The PDK used here is ASAP7 with modified .lib files: the timing, capacitance and power values were changed, while the .lef, .gds and wire RC files are unchanged. All results below are for the modified .lib, and differ from what the original PDK gives.

==> config.mk <==
export PLATFORM = asap7
export DESIGN_NAME = serial_adder
export DESIGN_NICKNAME = d
export VERILOG_FILES = /design/src/rtl/serial_adder_pkg.sv /design/src/rtl/adder_slice.sv /design/src/rtl/serial_adder.sv
export SDC_FILE = /design/constraint.sdc
export NUM_CORES = 1
export LEC_CHECK = 0
export BUFFER_PORTS_ARGS = -buffer_cell BUFx3_ASAP7_75t_R
export CORE_ASPECT_RATIO = 0.5
export CORE_UTILIZATION = 40
export CORNER = TC
export DETAILED_ROUTE_END_ITERATION = 7
export PLACE_DENSITY = 0.66
export SLEW_MARGIN = 0
export SYNTH_ARGS = -nofsm -noshare
export SYNTH_HDL_FRONTEND = slang
export SYNTH_SLANG_ARGS = --single-unit
export TC_NLDM_LIB_FILES = /design/modified/asap7sc7p5t_AO_RVT_TT_nldm_211120.lib /design/modified/asap7sc7p5t_INVBUF_RVT_TT_nldm_220122.lib /design/modified/asap7sc7p5t_OA_RVT_TT_nldm_211120.lib /design/modified/asap7sc7p5t_SIMPLE_RVT_TT_nldm_211120.lib /design/modified/asap7sc7p5t_SEQ_RVT_TT_nldm_220123.lib
==> constraint.sdc <==
# times in ps, capacitances in fF
create_clock -name clk -period 770 [get_ports clk]
set_input_delay 115.5 -clock clk [delete_from_list [all_inputs] [get_ports clk]]
set_output_delay 115.5 -clock clk [all_outputs]
set_load 5 [all_outputs]
==> src/rtl/serial_adder_pkg.sv <==
// serial_adder_pkg: types and helpers shared by the serial adder and its slice.
//   state_t   : FSM encoding (IDLE, RUN, DONE)
//   cnt_width : width of the chunk counter for N chunks (minimum 1 bit)
package serial_adder_pkg;

  typedef enum logic [1:0] {
    IDLE = 2'd0,
    RUN  = 2'd1,
    DONE = 2'd2
  } state_t;

  function automatic int unsigned cnt_width(input int unsigned n);
    return (n > 1) ? $clog2(n) : 1;
  endfunction

endpackage

==> src/rtl/adder_slice.sv <==
// adder_slice: combinational CHUNK-bit ripple-carry adder.
// Ports:
//   i_a, i_b : CHUNK-bit addends
//   i_cin    : carry into bit 0
//   o_sum    : CHUNK-bit sum
//   o_cout   : carry out of the top bit
module adder_slice #(
  parameter int unsigned CHUNK = 4
) (
  input  logic [CHUNK-1:0] i_a,
  input  logic [CHUNK-1:0] i_b,
  input  logic             i_cin,
  output logic [CHUNK-1:0] o_sum,
  output logic             o_cout
);

  logic w_c;

  // Bit-serial ripple; w_c carries from bit i into bit i+1.
  always_comb begin
    o_sum  = '0;
    o_cout = 1'b0;
    w_c    = i_cin;
    for (int i = 0; i < int'(CHUNK); i++) begin
      o_sum[i] = i_a[i] ^ i_b[i] ^ w_c;
      w_c      = (i_a[i] & i_b[i]) | (w_c & (i_a[i] ^ i_b[i]));
    end
    o_cout = w_c;
  end

endmodule

==> src/rtl/serial_adder.sv <==
// serial_adder: WIDTH-bit adder that processes CHUNK bits per clock,
// LSB chunk first, through a single adder_slice.
// Optional feature: define SERIAL_ADDER_SUB_EN to add the 'sub' input
// (a - b computed as a + ~b + 1; cout=1 means no borrow).
// Ports:
//   clk   : rising-edge clock
//   rst   : asynchronous active-high reset
//   start : request an add, accepted only while ready=1
//   a, b  : WIDTH-bit operands, sampled on the accepting edge
//   cin   : carry-in, sampled on the accepting edge
//   sub   : (SERIAL_ADDER_SUB_EN only) subtract, sampled with a
//   ready : high in IDLE
//   busy  : high in RUN
//   done  : one-cycle result-valid pulse
//   sum   : WIDTH-bit result, held until the next done
//   cout  : final carry-out, held with sum
module serial_adder
  import serial_adder_pkg::*;
#(
  parameter int unsigned WIDTH = 16,
  parameter int unsigned CHUNK = 4
) (
  input  logic             clk,
  input  logic             rst,
  input  logic             start,
  input  logic [WIDTH-1:0] a,
  input  logic [WIDTH-1:0] b,
  input  logic             cin,
`ifdef SERIAL_ADDER_SUB_EN
  input  logic             sub,
`endif
  output logic             ready,
  output logic             busy,
  output logic             done,
  output logic [WIDTH-1:0] sum,
  output logic             cout
);

  localparam int unsigned N     = WIDTH / CHUNK;
  localparam int unsigned CNT_W = cnt_width(N);
  localparam int unsigned IDX_W = $clog2(WIDTH) + 1;

  if ((N == 0) || (N * CHUNK != WIDTH)) begin : g_bad_cfg
    $error("serial_adder: WIDTH must be a non-zero multiple of CHUNK");
  end

  state_t             r_state;
  state_t             w_state_next;
  logic [WIDTH-1:0]   r_a;
  logic [WIDTH-1:0]   r_b;
  logic               r_carry;
  logic [CNT_W-1:0]   r_cnt;
  logic [WIDTH-1:0]   r_psum;
  logic [WIDTH-1:0]   r_sum;
  logic               r_cout;

  logic               w_accept;
  logic               w_last;
  logic [IDX_W-1:0]   w_base;
  logic [CHUNK-1:0]   w_chunk_sum;
  logic               w_chunk_cout;
  logic [WIDTH-1:0]   w_psum_next;
  logic [WIDTH-1:0]   w_b_in;
  logic               w_carry_in;
  logic               w_ready;
  logic               w_busy;
  logic               w_done;

  assign w_accept = start && (r_state == IDLE);
  assign w_last   = (r_cnt == CNT_W'(N - 1));
  assign w_base   = IDX_W'(r_cnt) * IDX_W'(CHUNK);

  // Operand conditioning at accept: subtraction is a + ~b with carry-in forced to 1.
`ifdef SERIAL_ADDER_SUB_EN
  assign w_b_in     = sub ? ~b : b;
  assign w_carry_in = sub ? 1'b1 : cin;
`else
  assign w_b_in     = b;
  assign w_carry_in = cin;
`endif

  adder_slice #(
    .CHUNK (CHUNK)
  ) u_slice (
    .i_a    (r_a[w_base +: CHUNK]),
    .i_b    (r_b[w_base +: CHUNK]),
    .i_cin  (r_carry),
    .o_sum  (w_chunk_sum),
    .o_cout (w_chunk_cout)
  );

  // Partial sum with the current chunk merged in; on the last chunk this is the full result.
  always_comb begin
    w_psum_next                   = r_psum;
    w_psum_next[w_base +: CHUNK]  = w_chunk_sum;
  end

  // State register.
  always_ff @(posedge clk or posedge rst) begin
    if (rst) r_state <= IDLE;
    else     r_state <= w_state_next;
  end

  // Next-state logic.
  always_comb begin
    w_state_next = r_state;
    case (r_state)
      IDLE:    if (start) w_state_next = RUN;
      RUN:     if (w_last) w_state_next = DONE;
      DONE:    w_state_next = IDLE;
      default: w_state_next = IDLE;
    endcase
  end

  // Output decode from the state register.
  always_comb begin
    w_ready = 1'b0;
    w_busy  = 1'b0;
    w_done  = 1'b0;
    case (r_state)
      IDLE:    w_ready = 1'b1;
      RUN:     w_busy  = 1'b1;
      DONE:    w_done  = 1'b1;
      default: w_ready = 1'b0;
    endcase
  end

  // Datapath: capture on accept, one chunk per RUN edge, publish result on the last chunk.
  always_ff @(posedge clk or posedge rst) begin
    if (rst) begin
      r_a     <= '0;
      r_b     <= '0;
      r_carry <= 1'b0;
      r_cnt   <= '0;
      r_psum  <= '0;
      r_sum   <= '0;
      r_cout  <= 1'b0;
    end else if (w_accept) begin
      r_a     <= a;
      r_b     <= w_b_in;
      r_carry <= w_carry_in;
      r_cnt   <= '0;
      r_psum  <= '0;
    end else if (r_state == RUN) begin
      r_psum  <= w_psum_next;
      r_carry <= w_chunk_cout;
      r_cnt   <= w_last ? '0 : r_cnt + CNT_W'(1);
      if (w_last) begin
        r_sum  <= w_psum_next;
        r_cout <= w_chunk_cout;
      end
    end
  end

  assign ready = w_ready;
  assign busy  = w_busy;
  assign done  = w_done;
  assign sum   = r_sum;
  assign cout  = r_cout;

endmodule

==> asap7_excerpts/config.mk <==
# From asap7/config.mk (excerpt)
# A value set with ?= is a default, which the design's own settings replace.
export DONT_USE_CELLS          = *x1p*_ASAP7* *xp*_ASAP7*
export DONT_USE_CELLS          += SDF* ICG*
export MIN_ROUTING_LAYER       ?= M2
export MIN_CLK_ROUTING_LAYER   ?= M4
export MAX_ROUTING_LAYER       ?= M7
==> asap7_excerpts/tech.lef <==
# From asap7/lef/asap7_tech_1x_201209.lef (excerpt)
LAYER M2
  TYPE ROUTING ;
  DIRECTION HORIZONTAL ;
  WIDTH 0.018 ;
  PITCH 0.045 0.036 ;
END M2
LAYER M3
  TYPE ROUTING ;
  DIRECTION VERTICAL ;
  PITCH 0.036 ;
  WIDTH 0.018 ;
END M3
LAYER M4
  TYPE ROUTING ;
  DIRECTION HORIZONTAL ;
  PITCH 0.048 ;
  WIDTH 0.024 ;
END M4
LAYER M5
  TYPE ROUTING ;
  DIRECTION VERTICAL ;
  PITCH 0.048 ;
  WIDTH 0.024 ;
END M5
LAYER M6
  TYPE ROUTING ;
  DIRECTION HORIZONTAL ;
  PITCH 0.064 ;
  WIDTH 0.032 ;
END M6
LAYER M7
  TYPE ROUTING ;
  DIRECTION VERTICAL ;
  PITCH 0.064 ;
  WIDTH 0.032 ;
  TYPE ROUTING ;
  DIRECTION VERTICAL ;
END M7
# From asap7/lef/asap7sc7p5t_28_R_1x_220121a.lef (excerpt)
SITE asap7sc7p5t
  CLASS CORE ;
  SIZE 0.054 BY 0.270 ;
END asap7sc7p5t
==> asap7_excerpts/setRC.tcl <==
# From asap7/setRC.tcl (excerpt)
# Resistance in kohm and capacitance in fF, per um of wire. Final timing uses extracted values instead.
set_layer_rc -layer M2 -resistance 4.62311E-02 -capacitance 1.84542E-01
set_layer_rc -layer M3 -resistance 3.63251E-02 -capacitance 1.53955E-01
set_layer_rc -layer M4 -resistance 2.03083E-02 -capacitance 1.89434E-01
set_layer_rc -layer M5 -resistance 1.93005E-02 -capacitance 1.71593E-01
set_layer_rc -layer M6 -resistance 1.18619E-02 -capacitance 1.76146E-01
set_layer_rc -layer M7 -resistance 1.25311E-02 -capacitance 1.47030E-01
set_wire_rc -signal -resistance 3.23151E-02 -capacitance 1.73323E-01
set_wire_rc -clock -resistance 5.13971E-02 -capacitance 1.44549E-01
==> asap7_excerpts/modified/cells.lib <==
/* modified .lib (not the original values) */
/* An excerpt, not the whole library; the values are the modified ones that the flow read. Cells:
   for some kinds of gate, the type with the most instances after synthesis (run 1). Some cells of
   the worst setup path after layout (run 1) are included. Some of that path's arcs have their delay
   table, with only the index points near the path's slews and loads. Where several tables fit an
   arc's edges, the slowest sets its delay; tables that set no delay on this path are left out.
   Further tables are examples, with their first few index points only. Units and nominal
   conditions, the same in each file, are given once. Everything else is left out. */
/* /design/modified/asap7sc7p5t_AO_RVT_TT_nldm_211120.lib (modified) */
library (asap7sc7p5t_AO_RVT_TT_nldm_211120) {
  delay_model : table_lookup;
  capacitive_load_unit (1,ff);
  leakage_power_unit : "1pW";
  time_unit : "1ps";
  voltage_unit : "1V";
  input_threshold_pct_fall : 50;
  input_threshold_pct_rise : 50;
  nom_voltage : 0.7;
  output_threshold_pct_fall : 50;
  output_threshold_pct_rise : 50;
  slew_lower_threshold_pct_fall : 10;
  slew_lower_threshold_pct_rise : 10;
  slew_upper_threshold_pct_fall : 90;
  slew_upper_threshold_pct_rise : 90;
  lu_table_template (delay_template_7x7_x1) {
    variable_1 : input_net_transition;
    variable_2 : total_output_net_capacitance;
  }
  cell (AO21x1_ASAP7_75t_R) {
    area : 0.08748;
    leakage_power () {
      value : 66.7332;
    }
    pin (Y) {
      direction : output;
      function : "(A1 * A2) + (B)";
      max_capacitance : 46.08;
      timing () {
        related_pin : "A2";
        timing_sense : positive_unate;
        timing_type : combinational;
        cell_rise (delay_template_7x7_x1) {
          index_1 ("20, 40");
          index_2 ("0.72, 1.44, 2.88, 5.76");
          values ( \
            "16.554, 19.1144, 23.8198, 32.7911", \
            "19.6826, 22.3106, 27.1364, 36.1686" \
          );
        }
      }
    }
    pin (A1) {
      direction : input;
      capacitance : 0.594947;
      rise_capacitance : 0.594947;
      fall_capacitance : 0.585803;
    }
    pin (A2) {
      direction : input;
      capacitance : 0.609921;
      rise_capacitance : 0.609921;
      fall_capacitance : 0.609483;
    }
    pin (B) {
      direction : input;
      capacitance : 0.610689;
      rise_capacitance : 0.604026;
      fall_capacitance : 0.610689;
    }
  }
}
/* /design/modified/asap7sc7p5t_INVBUF_RVT_TT_nldm_220122.lib (modified) */
library (asap7sc7p5t_INVBUF_RVT_TT_nldm_211120) {
  lu_table_template (delay_template_7x7_x1) {
    variable_1 : input_net_transition;
    variable_2 : total_output_net_capacitance;
  }
  cell (BUFx2_ASAP7_75t_R) {
    area : 0.0729;
    leakage_power () {
      value : 84.5841;
    }
    pin (Y) {
      direction : output;
      function : "A";
      max_capacitance : 92.16;
      timing () {
        related_pin : "A";
        timing_sense : positive_unate;
        timing_type : combinational;
        cell_rise (delay_template_7x7_x1) {
          index_1 ("5, 10, 20");
          index_2 ("1.44, 2.88, 5.76");
          values ( \
            "18.6816, 22.3392, 28.9302", \
            "20.6426, 24.2234, 30.9352", \
            "24.2064, 27.8114, 34.3733" \
          );
        }
      }
    }
    pin (A) {
      direction : input;
      capacitance : 0.502222;
      rise_capacitance : 0.502222;
      fall_capacitance : 0.502176;
    }
  }
  cell (INVx1_ASAP7_75t_R) {
    area : 0.04374;
    leakage_power () {
      value : 58.321;
    }
    pin (Y) {
      direction : output;
      function : "!A";
      max_capacitance : 46.08;
      timing () {
        related_pin : "A";
        timing_sense : negative_unate;
        timing_type : combinational;
        cell_rise (delay_template_7x7_x1) {
          index_1 ("10, 20");
          index_2 ("1.44, 2.88");
          values ( \
            "9.40888, 14.0234", \
            "12.3676, 17.1433" \
          );
        }
      }
    }
    pin (A) {
      direction : input;
      capacitance : 0.644725;
      rise_capacitance : 0.644725;
      fall_capacitance : 0.644433;
    }
  }
}
/* /design/modified/asap7sc7p5t_OA_RVT_TT_nldm_211120.lib (modified) */
library (asap7sc7p5t_OA_RVT_TT_nldm_211120) {
  lu_table_template (delay_template_7x7_x1) {
    variable_1 : input_net_transition;
    variable_2 : total_output_net_capacitance;
  }
  power_lut_template (power_template_7x7_x1) {
    variable_1 : input_transition_time;
    variable_2 : total_output_net_capacitance;
  }
  cell (OA21x2_ASAP7_75t_R) {
    area : 0.10206;
    leakage_power () {
      value : 138.701;
    }
    pin (Y) {
      direction : output;
      function : "(A1 * B) + (A2 * B)";
      max_capacitance : 92.16;
      timing () {
        related_pin : "B";
        timing_sense : positive_unate;
        timing_type : combinational;
        when : "(A1 * !A2)";
        cell_rise (delay_template_7x7_x1) {
          index_1 ("10, 20, 40");
          index_2 ("1.44, 2.88");
          values ( \
            "18.1254, 21.0295", \
            "19.9336, 22.833", \
            "23.1432, 26.0778" \
          );
        }
      }
      internal_power () {
        related_pin : "B";
        when : "(!A1 * A2)";
        rise_power (power_template_7x7_x1) {
          index_1 ("5, 10");
          index_2 ("1.44, 2.88, 5.76");
          values ( \
            "0.157901, 0.165532, 0.173274", \
            "0.154535, 0.161936, 0.169875" \
          );
        }
      }
    }
    pin (A1) {
      direction : input;
      capacitance : 0.626793;
      rise_capacitance : 0.618274;
      fall_capacitance : 0.626793;
    }
    pin (A2) {
      direction : input;
      capacitance : 0.660927;
      rise_capacitance : 0.659834;
      fall_capacitance : 0.660927;
    }
    pin (B) {
      direction : input;
      capacitance : 0.647099;
      rise_capacitance : 0.647099;
      fall_capacitance : 0.638575;
    }
  }
}
/* /design/modified/asap7sc7p5t_SIMPLE_RVT_TT_nldm_211120.lib (modified) */
library (asap7sc7p5t_SIMPLE_RVT_TT_nldm_211120) {
  lu_table_template (delay_template_7x7_x1) {
    variable_1 : input_net_transition;
    variable_2 : total_output_net_capacitance;
  }
  power_lut_template (power_template_7x7_x1) {
    variable_1 : input_transition_time;
    variable_2 : total_output_net_capacitance;
  }
  cell (AND2x2_ASAP7_75t_R) {
    area : 0.08748;
    leakage_power () {
      value : 121.327;
    }
    pin (Y) {
      direction : output;
      function : "(A * B)";
      max_capacitance : 92.16;
      timing () {
        related_pin : "A";
        timing_sense : positive_unate;
        timing_type : combinational;
        cell_rise (delay_template_7x7_x1) {
          index_1 ("5, 10");
          index_2 ("1.44, 2.88, 5.76");
          values ( \
            "14.52, 17.1975, 21.8493", \
            "15.4251, 18.0945, 22.7643" \
          );
        }
      }
    }
    pin (A) {
      direction : input;
      capacitance : 0.594491;
      rise_capacitance : 0.594491;
      fall_capacitance : 0.578227;
    }
    pin (B) {
      direction : input;
      capacitance : 0.647376;
      rise_capacitance : 0.647011;
      fall_capacitance : 0.647376;
    }
  }
  cell (FAx1_ASAP7_75t_R) {
    area : 0.20412;
    leakage_power () {
      value : 171.873;
    }
    pin (CON) {
      direction : output;
      function : "(!A * !B) + (!A * !CI) + (!B * !CI)";
      max_capacitance : 46.08;
    }
    pin (SN) {
      direction : output;
      function : "(A * B * !CI) + (A * !B * CI) + (!A * B * CI) + (!A * !B * !CI)";
      max_capacitance : 46.08;
      timing () {
        related_pin : "A";
        timing_sense : non_unate;
        timing_type : combinational;
        cell_fall (delay_template_7x7_x1) {
          index_1 ("10, 20, 40");
          index_2 ("1.44, 2.88, 5.76");
          values ( \
            "34.9624, 52.7967, 88.3179", \
            "36.8561, 54.7183, 90.2583", \
            "40.2839, 58.2424, 93.8098" \
          );
        }
      }
    }
    pin (A) {
      direction : input;
      capacitance : 1.75388;
      rise_capacitance : 1.75036;
      fall_capacitance : 1.75388;
    }
    pin (B) {
      direction : input;
      capacitance : 1.91684;
      rise_capacitance : 1.91603;
      fall_capacitance : 1.91684;
    }
    pin (CI) {
      direction : input;
      capacitance : 1.43468;
      rise_capacitance : 1.43261;
      fall_capacitance : 1.43468;
    }
  }
  cell (NAND2x1_ASAP7_75t_R) {
    area : 0.08748;
    leakage_power () {
      value : 90.3231;
    }
    pin (Y) {
      direction : output;
      function : "(!A) + (!B)";
      max_capacitance : 46.08;
      timing () {
        related_pin : "A";
        timing_sense : negative_unate;
        timing_type : combinational;
        cell_rise (delay_template_7x7_x1) {
          index_1 ("40, 80, 160");
          index_2 ("0.72, 1.44");
          values ( \
            "23.4646, 27.8523", \
            "32.1103, 38.3323", \
            "44.4765, 52.9681" \
          );
        }
      }
      internal_power () {
        related_pin : "B";
        rise_power (power_template_7x7_x1) {
          index_1 ("5, 10");
          index_2 ("0.72, 1.44");
          values ( \
            "0.131849, 0.137093", \
            "0.126662, 0.130771" \
          );
        }
      }
    }
    pin (A) {
      direction : input;
      capacitance : 0.910968;
      rise_capacitance : 0.910968;
      fall_capacitance : 0.877653;
    }
    pin (B) {
      direction : input;
      capacitance : 0.911105;
      rise_capacitance : 0.909736;
      fall_capacitance : 0.911105;
    }
  }
  cell (NOR2x1_ASAP7_75t_R) {
    area : 0.08748;
    leakage_power () {
      value : 58.2646;
    }
    pin (Y) {
      direction : output;
      function : "(!A * !B)";
      max_capacitance : 46.08;
      timing () {
        related_pin : "A";
        timing_sense : negative_unate;
        timing_type : combinational;
        cell_rise (delay_template_7x7_x1) {
          index_1 ("5, 10");
          index_2 ("0.72, 1.44");
          values ( \
            "10.4457, 13.6034", \
            "12.138, 15.3206" \
          );
        }
      }
    }
    pin (A) {
      direction : input;
      capacitance : 1.31178;
      rise_capacitance : 1.2625;
      fall_capacitance : 1.31178;
    }
    pin (B) {
      direction : input;
      capacitance : 1.33251;
      rise_capacitance : 1.33251;
      fall_capacitance : 1.32927;
    }
  }
  cell (OR2x2_ASAP7_75t_R) {
    area : 0.08748;
    leakage_power () {
      value : 91.6135;
    }
    pin (Y) {
      direction : output;
      function : "(A) + (B)";
      max_capacitance : 92.16;
      timing () {
        related_pin : "A";
        timing_sense : positive_unate;
        timing_type : combinational;
        cell_rise (delay_template_7x7_x1) {
          index_1 ("5, 10, 20");
          index_2 ("1.44, 2.88, 5.76");
          values ( \
            "20.9329, 24.7499, 31.578", \
            "22.9289, 26.7639, 33.5951", \
            "26.7387, 30.5241, 37.3526" \
          );
        }
      }
    }
    pin (A) {
      direction : input;
      capacitance : 0.638463;
      rise_capacitance : 0.624277;
      fall_capacitance : 0.638463;
    }
    pin (B) {
      direction : input;
      capacitance : 0.656163;
      rise_capacitance : 0.656163;
      fall_capacitance : 0.654644;
    }
  }
  cell (TIEHIx1_ASAP7_75t_R) {
    area : 0.04374;
    leakage_power () {
      value : 0.482258;
    }
    pin (H) {
      direction : output;
      function : "1";
    }
  }
}
/* /design/modified/asap7sc7p5t_SEQ_RVT_TT_nldm_220123.lib (modified) */
library (asap7sc7p5t_SEQ_RVT_TT_nldm_220123) {
  lu_table_template (delay_template_7x7) {
    variable_1 : input_net_transition;
    variable_2 : total_output_net_capacitance;
  }
  power_lut_template (passive_power_template_7x1) {
    variable_1 : input_transition_time;
  }
  cell (DFFASRHQNx1_ASAP7_75t_R) {
    area : 0.37908;
    leakage_power () {
      value : 164.476;
    }
    pin (QN) {
      direction : output;
      function : "IQN";
      max_capacitance : 46.08;
      timing () {
        related_pin : "CLK";
        timing_sense : non_unate;
        timing_type : rising_edge;
        cell_rise (delay_template_7x7) {
          index_1 ("20, 40, 80");
          index_2 ("23.04, 46.08");
          values ( \
            "143.539, 228.481", \
            "148.85, 233.511", \
            "156.188, 241.016" \
          );
        }
      }
    }
    pin (CLK) {
      direction : input;
      capacitance : 0.449012;
      rise_capacitance : 0.449012;
      fall_capacitance : 0.447263;
      internal_power () {
        when : "(!D * !RESETN * !SETN * !QN)";
        rise_power (passive_power_template_7x1) {
          index_1 ("5, 10, 20");
          values ( \
            "0.19225, 0.190158, 0.186644" \
          );
        }
      }
    }
    pin (D) {
      direction : input;
      capacitance : 0.544829;
      rise_capacitance : 0.544829;
      fall_capacitance : 0.541992;
    }
    pin (RESETN) {
      direction : input;
      capacitance : 0.717596;
      rise_capacitance : 0.717596;
      fall_capacitance : 0.715204;
    }
    pin (SETN) {
      direction : input;
      capacitance : 1.04707;
      rise_capacitance : 1.04492;
      fall_capacitance : 1.04707;
    }
    ff (IQN,IQNN) {
      clear : "!SETN";
      clocked_on : "CLK";
      next_state : "!D";
      preset : "!RESETN";
    }
  }
}
(results with the modified .lib)
**Word-level counts from Yosys, hierarchy flattened**

Index checks and enable logic that the tools add are counted.

- Register bits after elaboration: 70
- Input bits: 36
- Output and inout port bits: 20

- Add/subtract/negate cells: 2
- Eq/ne operators: 5
- Shifts and indexed selects: 4
- Muxes and demuxes: 14
- Bitwise gates (word level): 21
- Reduce and logical (&&, ||, !) cells: 5

Operators by type and width:

| kind | number |
|---|---|
| $mux 16 | 2 |
| $shiftx 16x5->4 | 2 |
| $bwmux 16 | 1 |
| $shift 4x7->16 const A | 1 |
| $shiftx 4x7->16 | 1 |
| $mux 2 | 5 |
| $and 1x1->1 | 8 |
| $xor 1x1->1 | 8 |
| $neg 4->7 | 1 |
| $mux 1 | 5 |
| $eq 2x2->1 const B | 2 |
| $ne 2x2->1 const B | 2 |
| $or 1x1->1 | 4 |
| $pmux 2 s2 | 1 |
| $reduce_and 3->1 | 1 |
| $add 2x1->2 const B | 1 |
| $eq 2x1->1 const B | 1 |
| $logic_not 2->1 | 1 |
| $reduce_and 2->1 | 1 |
| $reduce_bool 2->1 | 1 |
| $logic_and 1x1->1 | 1 |
| $not 1->1 | 1 |

**Depth between registers and ports, before layout**

Gate-level depths: netlist (run 1).

- Word-level depth: 13
- Mapped depth: 15
- Gate-level depth less buffers: 12

**Cells and area by module**

A second synthesis (run 1) with hierarchy kept.

- Cell total of the unflattened synthesis: 314
- Area total of the unflattened synthesis: 47.225 sq um

By module, submodules not included:

| module | instances | cells each | area each (sq um) | sequential area each (sq um) |
|---|---|---|---|---|
| serial_adder | 1 | 302 | 45.942 | 25.019 |
| adder_slice | 1 | 12 | 1.283 | 0.000 |

**Worst setup path before layout (run 1)**

No wires, ideal clock.

- Path type: reg-to-reg
- Start point: register r_cnt[0]
- End point: register r_sum[15], in the netlist sum[15]
- Library setup time: 17.3 ps
- Arrival: 341.6 ps
- Data required time: 752.7 ps
- Slack: 411.2 ps
- Stages on the path, launching flop included: 16
- Buffers on the path: 3
- Clock period less this slack: 358.8 ps
- Cells stage by stage: DFFASRHQNx1 > BUFx6f > BUFx2 > NAND2x1 > OA211x2 > AO21x1 > FAx1 > INVx1 > FAx1 > INVx1 > FAx1 > INVx1 > FAx1 > BUFx2 > NAND2x1 > OA21x2

- Longest elaborated chain between the ends: 11
- Elaborated cells on any way between the ends: 25

RTL lines:

| item | line | source |
|---|---|---|
| start: declaration | serial_adder.sv:52 | `logic [CNT_W-1:0] r_cnt;` |
| start signal: assignment | serial_adder.sv:147 | `r_cnt <= w_last ? '0 : r_cnt + CNT_W'(1);` |
| $shiftx 16x5->4, on equally long branches | serial_adder.sv:85, serial_adder.sv:86 |  |
| $xor 1x1->1 | adder_slice.sv:25, adder_slice.sv:26 |  |
| $and 1x1->1 | adder_slice.sv:26 | `w_c = (i_a[i] & i_b[i]) \| (w_c & (i_a[i] ^ i_b[i]));` |
| $or 1x1->1 | adder_slice.sv:26 |  |
| $and 1x1->1 | adder_slice.sv:26 |  |
| $or 1x1->1 | adder_slice.sv:26 |  |
| $and 1x1->1 | adder_slice.sv:26 |  |
| $or 1x1->1 | adder_slice.sv:26 |  |
| $xor 1x1->1 | adder_slice.sv:25 | `o_sum[i] = i_a[i] ^ i_b[i] ^ w_c;` |
| $shiftx 4x7->16 | serial_adder.sv:95 | `w_psum_next[w_base +: CHUNK] = w_chunk_sum;` |
| $bwmux 16 | serial_adder.sv:95 |  |
| end signal: assignment | serial_adder.sv:149 | `r_sum <= w_psum_next;` |
| end: declaration | serial_adder.sv:54 | `logic [WIDTH-1:0] r_sum;` |

Parallel ways exist; a longest one is shown, timed or not.
A chain may end at the register's enable or synchronous reset.

**Worst setup path after layout (run 1)**

Ends and elaborated chain as after synthesis.

**Use of the excerpt's cells after synthesis (run 1)**

Cells by type:

| cell | number | area of all instances (sq um) |
|---|---|---|
| DFFASRHQNx1 | 66 | 25.019 |
| NAND2x1 | 54 | 4.724 |
| OA21x2 | 53 | 5.409 |
| INVx1 | 36 | 1.575 |
| AO21x1 | 17 | 1.487 |
| BUFx2 | 12 | 0.875 |
| OR2x2 | 8 | 0.700 |
| FAx1 | 4 | 0.816 |
| AND2x2 | 4 | 0.350 |
| NOR2x1 | 2 | 0.175 |
| TIEHIx1 | 1 | 0.044 |
| types not in the excerpt (14) | 45 | 6.051 |
| total | 302 | 47.225 |

**Slew, load and delay along the final worst setup path (run 1)**

Loads are pin plus wire capacitance. Wire resistance can move a delay away from a plain table lookup.

- Path type: reg-to-reg
- Clock arrival at the launching flip-flop: 66.3 ps

Arcs:

| cell | timing arc | edge in and out | wire delay to the input (ps) | input transition (ps) | fanout | output load (fF) | cell delay (ps) | output arrival (ps) |
|---|---|---|---|---|---|---|---|---|
| DFFASRHQNx1 | CLK -> QN | rise -> rise | 0.0 | 22.1 | 32 | 26.21 | 153.9 | 220.1 |
| INVx1 | A -> Y | rise -> fall | 1.2 | 232.5 | 9 | 10.84 | 82.8 | 304.1 |
| OAI21x1 | A2 -> Y | fall -> rise | 0.5 | 105.8 | 1 | 0.71 | 19.8 | 324.5 |
| AO21x1 | A2 -> Y | rise -> rise | 0.1 | 22.4 | 1 | 2.04 | 21.4 | 345.9 |
| FAx1 | B -> CON | rise -> fall | 0.2 | 18.7 | 1 | 0.77 | 13.4 | 359.5 |
| INVx1 | A -> Y | fall -> rise | 0.0 | 15.8 | 1 | 1.48 | 11.2 | 370.7 |
| FAx1 | CI -> CON | rise -> fall | 0.1 | 14.0 | 1 | 0.74 | 11.3 | 382.1 |
| INVx1 | A -> Y | fall -> rise | 0.0 | 15.7 | 1 | 1.77 | 12.1 | 394.3 |
| FAx1 | A -> CON | rise -> fall | 0.0 | 15.9 | 1 | 0.71 | 11.6 | 405.9 |
| INVx1 | A -> Y | fall -> rise | 0.0 | 15.3 | 1 | 1.81 | 12.2 | 418.1 |
| FAx1 | A -> SN | rise -> fall | 0.1 | 16.2 | 4 | 5.16 | 79.7 | 498.0 |
| NAND2x1 | A -> Y | fall -> rise | 0.6 | 101.3 | 1 | 0.77 | 35.9 | 534.5 |
| OA21x2 | B -> Y | rise -> rise | 0.1 | 35.4 | 1 | 0.70 | 20.9 | 555.5 |

- Arrival: 555.5 ps
- Data required time: 821.3 ps
- Slack: 265.8 ps

(results with the modified .lib)
==> results of run 1 <==
-- power by group through the flow --
stage	Sequential, uW	Combinational (uW)	Clock [uW]
after floorplan	150	304	0
after global placement	165	315	0
after detailed placement	165	317	0
after CTS	163	318	68.9
after global routing	166	331	71.6
final	162	315	67.9
-- critical path: cells and delay by family, from the launching register on --
family,cells,cell delay [ps]
adder cells (fa/ha/maj),4,116
AO/OA/AOI/OAI,3,62
buffers and inverters,4,118
flip-flops,1,154
AND/OR/NAND/NOR,1,36
-- flip-flops by register name (all words and copies together) (netlist names) --
signal / count
r_psum: 12
sum: 16
cout: 1
r_b: 16
r_state: 2
r_a: 16
r_cnt: 2
r_carry: 1
-- final timing paths --
| path | from | end | slack [ps] | cells after the start |
|---|---|---|---|---|
| worst max-delay path | r_cnt[0] | sum[15] | 266 | 12 |
| worst min-delay path | r_psum[9] | r_psum[9] | 53 | 1 |
| worst max register to register | r_cnt[0] | sum[15] | 266 | 12 |
| worst min register to register | r_psum[9] | r_psum[9] | 53 | 1 |
| max in group asynchronous | rst | r_b[12] | 618 | 2 |
| min in group asynchronous | rst | cout | 97 | 2 |
-- cells by family (layout without fill, tap and decap cells) --
logic type      count (synthesis)  in the layout  synth area share
compound gates                101            101            0.2312
fa+ha+maj                       4              4           0.01729
buf+inv                        58            110           0.08459
flops                          66             66            0.5298
other cells                     1             66         0.0009262
simple gates                   72             72            0.1362
-- per-layer routing --
metal,wire [um],global-route usage
M2,332,0.1336
M3,371,0.1125
M4,60,0.02896
M5,35,0.02150
M6,0,0
M7,0,0
-- per-stage QoR --
step                      utilization  setup slack, ps  hold WS [ps]
after detailed placement       0.4692            266.9         53.46
after floorplan                     -            411.2         51.57
after CTS                      0.4844            263.1         52.83
after global placement         0.4692            273.8         53.04
final                          0.4844            265.8         52.71
after global routing           0.4844            243.9         54.20
-- cell type report --
type / instances / area [um2]
clock inverters: 5 / 0.2916
repair buffers: 56 / 4.899
well taps: 56 / 1.633
inverters: 38 / 1.793
fillers: 625 / 59.78
tie cells: 66 / 2.887
flip-flops and latches: 66 / 25.02
multi-input cells: 177 / 18.17
clock buffers: 11 / 1.473
-- cells in the mapped netlist (all sizes together) --
cell type / number / area (um2)
AND2: 5 / 0.4957
DFFASRHQN: 66 / 25.02
FA: 4 / 0.8165
NAND2: 55 / 4.870
TIEHI: 1 / 0.04374
OA222: 1 / 0.1750
BUF: 20 / 2.216
AO21: 17 / 1.487
AOI21: 1 / 0.1166
NOR2: 2 / 0.1750
INV: 38 / 1.779
OAI22: 12 / 1.750
OR4: 1 / 0.1021
OR2: 8 / 0.6998
OR3: 1 / 0.08748
OAI21: 9 / 1.050
OA21: 53 / 5.409
OA211: 8 / 0.9331
==> impl_metrics.py, run 1 <==
metrics = {
    "run_status": {
        "status": "finished, final reports clean",
    },
    "critical_path": {
        "critPathMaxFanout": 32,
        "crit_required_ps": 821,
        "path_cells": "INVx1 -> OAI21x1 -> AO21x1 -> FAx1 -> INVx1 -> FAx1 -> INVx1 -> FAx1 -> INVx1 -> FAx1 -> NAND2x1 -> OA21x2",
        "path_class": "flip-flop to flip-flop",
        "max_stage_delay_ps": 154,
        "cp.arrival_ps": 556,
        "crit_path_end_kind": "flip-flop",
        "cp-start-kind": "flip-flop",
        "crit_slowest_cell": "DFFASRHQNx1",
    },
    "synth": {
        "ys_types": 25,
        "synthCells": 302,
        "synth_area_um2": 47.23,
        "yosys_warnings": 1,
        "syn_area_per_cell_um2": 0.1564,
        "ys_ff_latch": 66,
        "ys_seq_area_frac": 0.5298,
    },
    "sta": {
        "fin_tns_setup_ps": 0,
        "fmax_ghz": 1.983,
        "min_period_ps": 504.2,
        "slew_headroom": 0.2670,
        "finalHoldViolCount": 0,
        "slew_viol_final": 0,
        "timing.final.crit_share": 0.6548,
        "worst_pin_slew_ps": 234.5,
        "setup_violations": 0,
        "fin_skew_ps": 3.629,
        "rsz0062_at_grt": "no",
    },
    "clocking": {
        "ctsHoldBuffers": 0,
        "clk_latency_ps": 67,
        "ctsResizeCount": 0,
        "numCtsBuffers": 9,
        "cts-root-buf": "BUFx4",
        "clk_pin_slew_ps": 23,
        "postCtsSetupRepairBufs": 0,
        "htree_num_levels": 3,
        "clkSinkCount": 66,
        "cts_tree": "done",
        "cts_max_path_buffers": 2,
    },
    "cells_and_area": {
        "drive_gt1_frac": 0.3604,
        "area_delta_synth_final_pct": 18.92,
        "diodes": 0,
        "layout.cells.most_common_list": "66 x DFFASRHQNx1, 66 x TIEHIx1, 56 x BUFx3",
        "design_area_um2": 56.16,
        "nets": 454,
        "final_cells": 475,
    },
    "run": {
        "maxCapViolations": 0,
    },
    "power": {
        "power_uw": 545.1,
        "swShare": 0.4937,
        "p_per_area_nw_per_um2": 9706,
        "power_frac_clock": 0.124,
        "power.ir.vdd_worst_mv": 2.492,
        "p_leak_uw": 0.02560,
        "switchingPower_uw": 269.1,
        "p_int_uw": 276.0,
        "p_seq_frac": 0.298,
        "combPwrFrac": 0.578,
    },
    "floorplan": {
        "initial_core_util": 0.4073,
        "fp.coreArea_um2": 115.9,
        "num_rows": 28,
        "dieArea_um2": 168.2,
        "die-height_um": 9.683,
        "ioPinCount": 56,
        "die_x_um": 17.37,
    },
    "global_route": {
        "gr-usage-all-layers": 0.06037,
        "grt_pass1_vias": 2771,
        "grt_pass1_wl_um": 1269,
        "grt_max_degree": 67,
        "gr-total-overflow": 0,
    },
    "drt": {
        "via_per_inst": 6.219,
        "drc": 0,
        "firstDrtPassIters": 2,
        "wl_um": 799,
        "first_iter_violations": 55,
        "ant_nets": 0,
        "detailroute.via_count": 2954,
        "drt-wirelength-per-cell_um": 1.682,
    },
    "place": {
        "placed_cells": 459,
        "io_buffers": 55,
        "placed_area_um2": 54.40,
        "place.gp.congestion": 0.5403,
        "hpwl_um": 578.1,
    },
    "hold_path": {
        "min-delay-path-class": "flip-flop to flip-flop",
    },
}
No activity file was read; power rests on OpenSTA's default activity.
==> run 2, diff against run 1 <==
==> constraint.sdc (replaced) <==
# times in ps, capacitances in fF
create_clock -name clk -period 470 [get_ports clk]
set_input_delay 70.5 -clock clk [delete_from_list [all_inputs] [get_ports clk]]
set_output_delay 70.5 -clock clk [all_outputs]
set_load 5 [all_outputs]
(results with the modified .lib)
==> impl_metrics.py, run 2 (synthesis results as in run 1) <==
metrics = {
    "power": {
        "power.ir.vdd_worst_mv": 6.866,
        "p_leak_uw": 0.02582,
        "p_per_area_nw_per_um2": 16360,
    },
    "critical_path": {
        "path_class": "flip-flop to flip-flop",
        "cp.arrival_ps": 456,
        "path_cells": "BUFx3 -> NAND2x1 -> OA211x2 -> AO21x1 -> FAx1 -> INVx1 -> FAx1 -> INVx1 -> FAx1 -> INVx1 -> FAx1 -> BUFx3 -> NAND2x1 -> OA21x2",
        "critPathTopFamily": "buffers and inverters",
        "r2r_start": "r_cnt[0]",
        "crit_buf_inv": 5,
        "crit_path_end_kind": "flip-flop",
        "cp-start-kind": "flip-flop",
        "crit_required_ps": 523,
        "crit_slowest_cell": "DFFASRHQNx1",
        "reg2reg_slack_ps": 67,
        "critPathMaxFanout": 14,
        "cpMostUsedCell": "FAx1",
        "max_stage_delay_ps": 99,
        "rr_endpoint": "sum[15]",
        "r2r_cells": 14,
    },
    "global_route": {
        "gr-usage-all-layers": 0.06430,
        "grt_pass1_vias": 2853,
        "grt_pass1_wl_um": 1340,
        "grt_max_degree": 67,
        "gr-total-overflow": 0,
    },
    "drt": {
        "wl_um": 813,
        "via_per_inst": 6.224,
        "dr_wl_m3_um": 376,
        "wl_m2_um": 347,
        "dr_wl_m4_um": 59,
        "ant_nets": 0,
        "detailroute.via_count": 3006,
        "drc": 0,
        "drt-wirelength-per-cell_um": 1.683,
        "top_layer": "M5",
        "firstDrtPassIters": 4,
        "first_iter_violations": 88,
    },
    "clocking": {
        "cts_max_path_buffers": 2,
        "htree_num_levels": 3,
        "cts-root-buf": "BUFx4",
        "clk_pin_slew_ps": 23,
        "postCtsSetupRepairBufs": 0,
        "cts_tree": "done",
        "numCtsBuffers": 9,
        "ctsResizeCount": 0,
        "ctsHoldBuffers": 0,
        "clkSinkCount": 66,
        "clk_latency_ps": 68,
    },
    "place": {
        "hpwl_um": 593.3,
        "place.gp.congestion": 0.5317,
        "dpl_worst_slack_ps": 68.32,
        "io_buffers": 55,
        "placed_cells": 468,
    },
    "sta": {
        "min_period_ps": 403.5,
        "worst_pin_slew_ps": 230.4,
        "setup_violations": 0,
        "slew_headroom": 0.2800,
        "finalHoldViolCount": 0,
        "finalWorstSetupSlack_ps": 66.55,
        "timing.hold.ws_ps": 18.41,
        "timing.final.crit_share": 0.8584,
        "fin_tns_setup_ps": 0,
        "fin_skew_ps": 4.348,
        "rsz0062_at_grt": "no",
        "fmax_ghz": 2.479,
        "slew_viol_final": 0,
    },
    "cells_and_area": {
        "layout.cells.most_common_list": "66 x DFFASRHQNx1, 66 x TIEHIx1, 65 x BUFx3",
        "multiInputGateArea_um2": 18.17,
        "fill_cells": 629,
        "nets": 463,
        "diodes": 0,
        "area_delta_synth_final_pct": 19.91,
        "drive_gt1_frac": 0.3724,
        "final_cells": 483,
        "ff_latch_area_um2": 25.02,
    },
    "floorplan": {
        "die-height_um": 9.683,
        "die_x_um": 17.37,
        "num_rows": 28,
        "initial_core_util": 0.4073,
        "fp.coreArea_um2": 115.9,
        "dieArea_um2": 168.2,
        "ioPinCount": 56,
    },
    "hold_path": {
        "min_to": "r_a[4]",
        "min_from": "a[4]",
        "holdPathStages": 2,
        "min-delay-path-class": "input pin to flip-flop",
    },
    "run": {
        "maxCapViolations": 0,
    },
    "run_status": {
        "status": "finished, final reports clean",
    },
}
-- run 2: cell count changes in the layout (fill, tap and decap cells not counted) --
cell    change
INVx3       +2
BUFx3       +9
BUFx24      -1
BUFx2       +2
INVx2       -5
BUFx4f      +1
-- run 2: how the worst max path moves through the flow --
stage / from / to / slack [ps] / cells past startpoint
floorplan: r_cnt[0] / sum[15] / 111 / 15
global placement: r_cnt[0] / sum[15] / 78 / 14
detailed placement: r_cnt[0] / sum[15] / 68 / 14
CTS: r_cnt[0] / sum[15] / 66 / 14
global route: r_cnt[0] / sum[15] / 49 / 14
finish: r_cnt[0] / sum[15] / 67 / 14
-- run 2: metal layers --
layer | global-route usage | vias to the layer above
M6 | 0 | 0
M1 | - | 1144
M2 | 0.1435 | 1666
M4 | 0.03011 | 45
M7 | 0 | -
M3 | 0.1200 | 151
M5 | 0.02202 | 0
-- run 2: area by class of cell --
cell class                      instances  share of cell area
Clock buffer                           13             0.02291
Clock inverter                          2            0.002575
Multi-Input combinational cell        177              0.3208
Timing Repair Buffer                   65              0.1004
Tap cell                               56             0.02884
Tie cell                               66             0.05098
Sequential cell                        66              0.4418
Inverter                               38             0.03167
-- run 2: where the power goes --
part	switching, uW	leakage [uW]	internal [uW]
combinational	342	0.0179	234
sequential	53.3	0.00679	201
clock	55.5	0.00109	41.5
total	450	0.0258	476
-- run 2: stage by stage --
| stage | power [uW] | area (um2) | util |
|---|---|---|---|
| 2_1_floorplan | 743.8 | 50.07 | - |
| 3_3_place_gp | 833.3 | 55.19 | 0.4760 |
| 3_5_place_dp | 837.2 | 55.19 | 0.4760 |
| 4_1_cts | 934.0 | 56.63 | 0.4884 |
| 5_1_grt | 968.2 | 56.63 | 0.4884 |
| 6_report | 926.5 | 56.63 | 0.4884 |
==> run 3, diff against run 2 <==
--- a/config.mk
+++ b/config.mk
@@ -9,6 +9,7 @@
 export CORE_ASPECT_RATIO = 0.5
 export CORE_UTILIZATION = 40
 export CORNER = TC
+export CTS_BUF_LIST = BUFx8_ASAP7_75t_R
 export DETAILED_ROUTE_END_ITERATION = 7
 export PLACE_DENSITY = 0.66
 export SLEW_MARGIN = 0
(results with the modified .lib)
==> impl_metrics.py, run 3 (synthesis results as in run 1) <==
metrics = {
    "cells_and_area": {
        "diodes": 0,
        "nets": 463,
        "layout.cells.most_common_list": "66 x DFFASRHQNx1, 66 x TIEHIx1, 65 x BUFx3",
        "drive_gt1_frac": 0.3677,
        "design_area_um2": 57.34,
        "area_delta_synth_final_pct": 21.43,
    },
    "critical_path": {
        "cp.arrival_ps": 443,
        "crit_start": "r_cnt[0]",
        "crit_path_end_kind": "flip-flop",
        "crit_required_ps": 512,
        "crit_buf_inv": 5,
        "critPathTopFamily": "buffers and inverters",
        "critPathMaxFanout": 14,
        "cp-start-kind": "flip-flop",
        "max_stage_delay_ps": 96,
        "path_cells": "BUFx3 -> NAND2x1 -> OA211x2 -> AO21x1 -> FAx1 -> INVx1 -> FAx1 -> INVx1 -> FAx1 -> INVx1 -> FAx1 -> BUFx3 -> NAND2x1 -> OA21x2",
        "r2r_start": "r_cnt[0]",
        "cpMostUsedCell": "FAx1",
        "path_class": "flip-flop to flip-flop",
        "crit_slowest_cell": "DFFASRHQNx1",
    },
    "hold_path": {
        "min-delay-path-class": "input pin to flip-flop",
        "min_from": "a[8]",
    },
    "clocking": {
        "ctsHoldBuffers": 0,
        "cts_max_path_buffers": 2,
        "clkSinkCount": 66,
        "numCtsBuffers": 9,
        "clk_pin_slew_ps": 15,
        "htree_num_levels": 3,
        "ctsResizeCount": 0,
        "cts_tree": "done",
        "clk_latency_ps": 58,
        "postCtsSetupRepairBufs": 0,
        "cts-root-buf": "BUFx8",
    },
    "sta": {
        "slew_viol_final": 0,
        "fmax_ghz": 2.488,
        "min_period_ps": 401.9,
        "finalWorstSetupSlack_ps": 68.07,
        "fin_tns_setup_ps": 0,
        "rsz0062_at_grt": "no",
        "timing.final.crit_share": 0.8552,
        "slew_headroom": 0.2931,
        "finalHoldViolCount": 0,
        "fin_skew_ps": 3.235,
        "worst_pin_slew_ps": 226.2,
        "setup_violations": 0,
    },
    "global_route": {
        "grt_max_degree": 67,
        "gr-usage-all-layers": 0.06395,
        "grt_pass1_wl_um": 1332,
        "grt_pass1_vias": 2840,
        "gr-total-overflow": 0,
    },
    "power": {
        "power.ir.vdd_worst_mv": 6.769,
        "p_per_area_nw_per_um2": 16730,
        "p_leak_uw": 0.02659,
    },
    "place": {
        "hpwl_um": 593.3,
        "placed_area_um2": 55.19,
        "place.gp.congestion": 0.5317,
        "io_buffers": 55,
        "dpl_worst_slack_ps": 68.32,
    },
    "drt": {
        "first_iter_violations": 49,
        "via_per_inst": 6.193,
        "detailroute.via_count": 2991,
        "ant_nets": 0,
        "wl_um": 810,
        "firstDrtPassIters": 3,
        "drc": 0,
        "drt-wirelength-per-cell_um": 1.677,
    },
    "floorplan": {
        "ioPinCount": 56,
        "die-height_um": 9.683,
        "num_rows": 28,
        "fp.coreArea_um2": 115.9,
        "dieArea_um2": 168.2,
        "die_x_um": 17.37,
        "initial_core_util": 0.4073,
    },
    "run": {
        "maxCapViolations": 0,
    },
    "run_status": {
        "status": "finished, final reports clean",
    },
}
run 3: worst paths after layout:
kind / depth (start not counted) / end / slack (ps)
max: 14 / sum[15] / 68
min: 2 / r_a[8] / 31
max reg2reg: 14 / sum[15] / 68
min reg2reg: 1 / r_psum[6] / 53
max in group asynchronous: 2 / r_b[1] / 357
min in group asynchronous: 2 / sum[13] / 65
run 3: area by class of cell:
class / count / area (um2)
fill: 636 / 58.60
sequential: 66 / 25.02
multi-input combinational: 177 / 18.17
timing repair buffer: 65 / 5.686
tie: 66 / 2.887
clock buffer: 11 / 1.925
inverter: 38 / 1.793
tap: 56 / 1.633
clock inverter: 4 / 0.2333
run 3: worst register-to-register path, stage delays in order (launching register included):
cell and delay [ps]:
DFFASRHQNx1 96, BUFx3 51, NAND2x1 13, OA211x2 29
AO21x1 22, FAx1 16, INVx1 11, FAx1 14
INVx1 12, FAx1 15, INVx1 12, FAx1 31
BUFx3 29, NAND2x1 17, OA21x2 19
run 3: layer usage:
layer,GRT usage,wire (um),vias to the layer above
M7,0,0,-
M6,0,0,0
M5,0.02746,35,0
M4,0.02594,58,48
M3,0.1202,375,138
M2,0.1409,341,1661
M1,-,-,1144
run 3: through the flow:
step / util / std cells / power, uW / hold WS (ps)
5_1_grt: 0.4946 / 483 / 1000 / 29.09
6_report: 0.4946 / 483 / 959.3 / 31.49
2_1_floorplan: - / 367 / 743.8 / 51.57
4_1_cts: 0.4946 / 483 / 966.2 / 30.26
3_3_place_gp: 0.4760 / 468 / 833.3 / 53.13
3_5_place_dp: 0.4760 / 468 / 837.2 / 53.42
run 3: power by group:
group          switching (uW)  internal (uW)  total (uW)
logic                     342            234         576
clock network            57.9           70.5         128
registers                53.1            201         255
